===== src/rtl/xreg_wb_ctrl.sv =====
// Write-back controller for the 16-entry RV32E register file: arbitrates the
// single write port between execute and LSU load returns, and tracks pending loads.
module xreg_wb_ctrl #(
    parameter int XLEN = 32,
    parameter int NREG = 16
) (
    input  logic            clk,
    input  logic            rst,
    input  logic            exe_valid,
    output logic            exe_ready,
    input  logic [3:0]      exe_rd,
    input  logic [XLEN-1:0] exe_data,
    input  logic            lsu_issue,
    input  logic [3:0]      lsu_issue_rd,
    input  logic            lsu_valid,
    output logic            lsu_ready,
    input  logic [3:0]      lsu_rd,
    input  logic [XLEN-1:0] lsu_data,
    output logic            wreq,
    output logic [3:0]      windex,
    output logic [XLEN-1:0] wdata,
    output logic [NREG-1:0] busy,
    output logic            err
);

    typedef enum logic {
        ST_RESET,
        ST_RUN
    } state_t;

    state_t          state_q;
    state_t          state_d;
    logic            wsrc_lsu;
    logic            lsu_fire;
    logic            exe_fire;
    logic [NREG-1:0] set_mask;
    logic [NREG-1:0] clr_mask;
    logic [NREG-1:0] busy_d;
    logic            err_issue;
    logic            err_return;

    // lsu_ready stays low for the first cycle after reset is released.
    always_ff @(posedge clk) begin
        if (rst) begin
            state_q <= ST_RESET;
        end else begin
            state_q <= state_d;
        end
    end

    always_comb begin
        state_d   = state_q;
        lsu_ready = 1'b0;
        exe_ready = 1'b0;
        case (state_q)
            ST_RESET: state_d = ST_RUN;
            ST_RUN:   lsu_ready = !rst;
            default:  state_d = ST_RESET;
        endcase
        if (!rst) begin
            exe_ready = !lsu_valid && !((exe_rd != 4'd0) && busy[exe_rd]);
        end
    end

    assign lsu_fire = lsu_valid && lsu_ready;
    assign exe_fire = exe_valid && exe_ready;

    // Scoreboard: a load clears its bit at the edge where its data commits.
    always_comb begin
        set_mask = '0;
        clr_mask = '0;
        if (lsu_issue && (lsu_issue_rd != 4'd0)) begin
            set_mask[lsu_issue_rd] = 1'b1;
        end
        if (wreq && wsrc_lsu) begin
            clr_mask[windex] = 1'b1;
        end
        busy_d    = (busy & ~clr_mask) | set_mask;
        busy_d[0] = 1'b0;
        err_issue = lsu_issue && (lsu_issue_rd != 4'd0) && busy[lsu_issue_rd]
                    && !clr_mask[lsu_issue_rd];
        err_return = lsu_fire && (lsu_rd != 4'd0) && !busy[lsu_rd];
    end

    always_ff @(posedge clk) begin
        if (rst) begin
            busy <= '0;
            err  <= 1'b0;
        end else begin
            busy <= busy_d;
            if (err_issue || err_return) begin
                err <= 1'b1;
            end
        end
    end

    // Write stage: LSU has fixed priority; x0 targets handshake but never write.
    always_ff @(posedge clk) begin
        if (rst) begin
            wreq     <= 1'b0;
            windex   <= 4'd0;
            wdata    <= '0;
            wsrc_lsu <= 1'b0;
        end else if (lsu_fire) begin
            wreq     <= (lsu_rd != 4'd0);
            wsrc_lsu <= 1'b1;
            if (lsu_rd != 4'd0) begin
                windex <= lsu_rd;
                wdata  <= lsu_data;
            end
        end else if (exe_fire) begin
            wreq     <= (exe_rd != 4'd0);
            wsrc_lsu <= 1'b0;
            if (exe_rd != 4'd0) begin
                windex <= exe_rd;
                wdata  <= exe_data;
            end
        end else begin
            wreq <= 1'b0;
        end
    end

endmodule

===== config.mk =====
export PLATFORM = asap7
export DESIGN_NAME = xreg_wb_ctrl
export DESIGN_NICKNAME = d
export VERILOG_FILES = /design/src/rtl/xreg_wb_ctrl.sv
export SDC_FILE = /design/constraint.sdc
export NUM_CORES = 1
export LEC_CHECK = 0
export BUFFER_PORTS_ARGS = -buffer_cell BUFx2_ASAP7_75t_R
export CAP_MARGIN = 25
export CORE_MARGIN = 2.5
export CORE_UTILIZATION = 45
export CORNER = BC
export CTS_CLUSTER_SIZE = 8
export DETAILED_ROUTE_END_ITERATION = 8
export GPL_TIMING_DRIVEN = 0
export PLACE_DENSITY = 0.72
export SYNTH_ARGS = -nofsm -noshare
export SYNTH_HDL_FRONTEND = slang
export SYNTH_SLANG_ARGS = --single-unit

===== constraint.sdc =====
# times in ps, capacitances in fF
create_clock -name clk -period 550 [get_ports clk]
set_input_delay 110 -clock clk [delete_from_list [all_inputs] [get_ports clk]]
set_output_delay 110 -clock clk [all_outputs]
set_load 2 [all_outputs]

==> impl_metrics.yaml <==
run_status:
  outcome: "complete, no violations"
floorplanning:
  die_y_um: 16.08
  core.rowCount: 40
  die-area_um2: 258.6
  initial_core_util_pct: 46.45
  io_pins: 137
  die_x_um: 16.08
  coreArea_um2: 119.0
route:
  drt_iter0_drc: 74
  dr_total_vias: 4700
  wl_m3_um: 690
  dr_wl_m4_um: 222
  dr.pass1.iters: 3
  routed_wl_mm: 1.588
  wl_m2_um: 566
  ant_nets: 0
  wl_per_cell_um: 2.339
  drt_drc_violations_left: 0
  vias_per_cell: 6.922
setup_path:
  critPathMaxFanout: 10
  critPathKind: "primary input to primary output"
  rr_worst_depth: 8
  cp-start-kind: "primary input"
  required_ps: 440
  reg2reg_from: "busy[13]$_SDFF_PP0_"
  timing.rr.end: "wdata[11]$_SDFFE_PP0P_"
  crit_arrival_ps: 240
  ff2ff_setup_slack_ps: 307
  cp-end-kind: "primary output"
placed_design:
  placed_cells: 672
  gp_congestion: 0.5693
  post-place-ws_ps: 202.6
  hpwl_mm: 1.327
  numPortBuffers: 131
sta:
  hold_viol: 0
  fin_crit_sh_pct: 63.61
  finalMaxSlewViolations: 0
  relSlewSlack_pct: 74.52
  period_minus_slack_ps: 349.9
  finalSetupViolCount: 0
  setup_slack_ps: 200.1
  setup_tns_ps: 0
  rsz0062_at_grt: "false"
  timing.fmax_ghz: 2.858
  hold_ws_ps: 46.48
  tightest_slew_ps: 81.52
  skew_ps: 3.584
yosys:
  synth.top_cells.by_area: "DFFHQNx1 (29%), OA221x2 (15%), AO21x1 (9.2%)"
  netlist_area_um2: 55.26
  syn_avg_cell_area_um2: 0.1199
  synth_warnings: 1
  yosys.cell_types.count: 26
  ys_seq_area_share_pct: 29.02
  syn_nets: 542
  netlist_instances: 461
  synth-seq-cells: 55
  yosysTopAreaCell: "DFFHQNx1"
  synth_top_area_share_pct: 29.02
grt:
  grt_pass1_vias: 4435
  grt_first_pass_wirelength_mm: 2.362
  grt_usage_pct: 7.076
  grt_overflow: 0
  grt_max_degree: 18
power_and_ir_drop:
  vdd_drop_max_uv: 2489
  leakage_nw: 43.08
  total_power_uw: 366.8
  cellPowerDensity_mw_per_mm2: 5405
cts:
  postCtsSetupBuffers: 0
  cts_tree: "built"
  cts_root_buf: "BUFx4"
  cts.sinks: 55
  cts_resized: 0
  clk_path_buf_depth: 2
  clk_latency_ps: 45
  cts.htree.levels: 2
  clkSlewWorstSetupHoldPaths_ps: 23
  cts_made_buffers: 5
  cts_hold_buffers: 0
layout:
  drive_gt1_share_pct: 49.75
  post_layout_nonfiller_instances: 679
  nNetsFinal: 680
  syn2layout_area_growth_pct: 22.82
  antennaDiodeCount: 0
min_path:
  hp-class: "flip-flop to flip-flop"
  hold_end: "busy[12]$_SDFF_PP0_"
  hold_start: "busy[12]$_SDFF_PP0_"
  holdPathStages: 2
flow_run:
  maxCapViolCount: 0
-- kinds of logic (layout without fill, tap and decap cells) --
family / count (synthesis) / in the layout / synth area share [%]
buffers and inverters: 107 / 245 / 11.27
XOR/XNOR: 3 / 3 / 0.8707
flip-flops: 55 / 55 / 29.02
other: 1 / 1 / 0.07916
AND/OR/NAND/NOR: 155 / 155 / 24.88
AO/OA/AOI/OAI: 140 / 140 / 33.88
-- sequential cells by signal (all words and copies together) (netlist names) --
| signal | cells |
|---|---|
| state_q | 1 |
| busy | 15 |
| wreq | 1 |
| err | 1 |
| wdata | 32 |
| wsrc_lsu | 1 |
| windex | 4 |
-- cells in the final DEF (no fill, tap or decap), drive strengths merged --
| master | instances |
|---|---|
| BUF | 174 |
| INV | 71 |
| AO21 | 58 |
| DFFHQN | 55 |
| AND3 | 45 |
| OR2 | 40 |
| OA221 | 36 |
| NAND2 | 26 |
| NOR2 | 20 |
| OA211 | 20 |
| OA21 | 16 |
| OR3 | 15 |
| AOI21 | 5 |
| AND2 | 4 |
| OR4 | 3 |
| XNOR2 | 3 |
| OA33 | 2 |
| AOI211 | 1 |
| OR5 | 1 |
| NAND3 | 1 |
| OAI21 | 1 |
| AO32 | 1 |
| TIELO | 1 |
-- report_power, final --
part	internal [mW]	switching [mW]	leakage, nW
combinational	0.0623	0.0580	33.6
clock	0.0255	0.0523	0.560
sequential	0.163	0.00544	8.96
total	0.251	0.116	43.1
-- routing by layer --
layer / vias up / share of wire, % / track usage [%]
M1: 1859 / - / -
M2: 2456 / 36 / 14.11
M3: 309 / 43 / 12.98
M4: 76 / 14 / 4.486
M5: 0 / 6.8 / 3.210
M6: 0 / 0 / 0
M7: - / 0 / 0
-- metrics by stage --
stage               util [%]  instance area [um2]
floorplan                  -                55.26
global placement       56.43                67.14
detailed placement     56.43                67.14
CTS                    57.05                67.87
global route           57.05                67.87
finish                 57.05                67.87
-- layout make-up --
class	instances	area [um2]
Tie cell	1	0.04374
Buffer	38	3.208
Inverter	69	3.018
Clock buffer	5	0.5103
Multi-Input combinational cell	298	32.95
Timing Repair Buffer	131	9.550
Fill cell	631	51.10
Tap cell	80	2.333
Clock inverter	2	0.2187
Sequential cell	55	16.04
-- worst max-delay path, stage by stage --
cell and delay [ps]:
BUFx2 24, NOR2x1 21, BUFx2 30, BUFx2 28, BUFx2 20
-- cell usage after synthesis, drive strengths merged --
| cell | n |
|---|---|
| AND2 | 4 |
| AND3 | 45 |
| AO21 | 58 |
| AO32 | 1 |
| AOI21 | 5 |
| AOI211 | 1 |
| BUF | 38 |
| DFFHQN | 55 |
| INV | 69 |
| NAND2 | 26 |
| NAND3 | 1 |
| NOR2 | 20 |
| OA21 | 16 |
| OA211 | 20 |
| OA221 | 36 |
| OA33 | 2 |
| OAI21 | 1 |
| OR2 | 40 |
| OR3 | 15 |
| OR4 | 3 |
| OR5 | 1 |
| TIELO | 1 |
| XNOR2 | 3 |
-- worst max-delay path by stage --
stage / startpoint / to / cells after the start
2_1_floorplan: rst / lsu_ready / 4
3_3_place_gp: rst / lsu_ready / 5
3_5_place_dp: rst / lsu_ready / 5
4_1_cts: rst / lsu_ready / 5
5_1_grt: rst / lsu_ready / 5
6_report: rst / lsu_ready / 5
No activity file was read; power rests on OpenSTA's default activity.
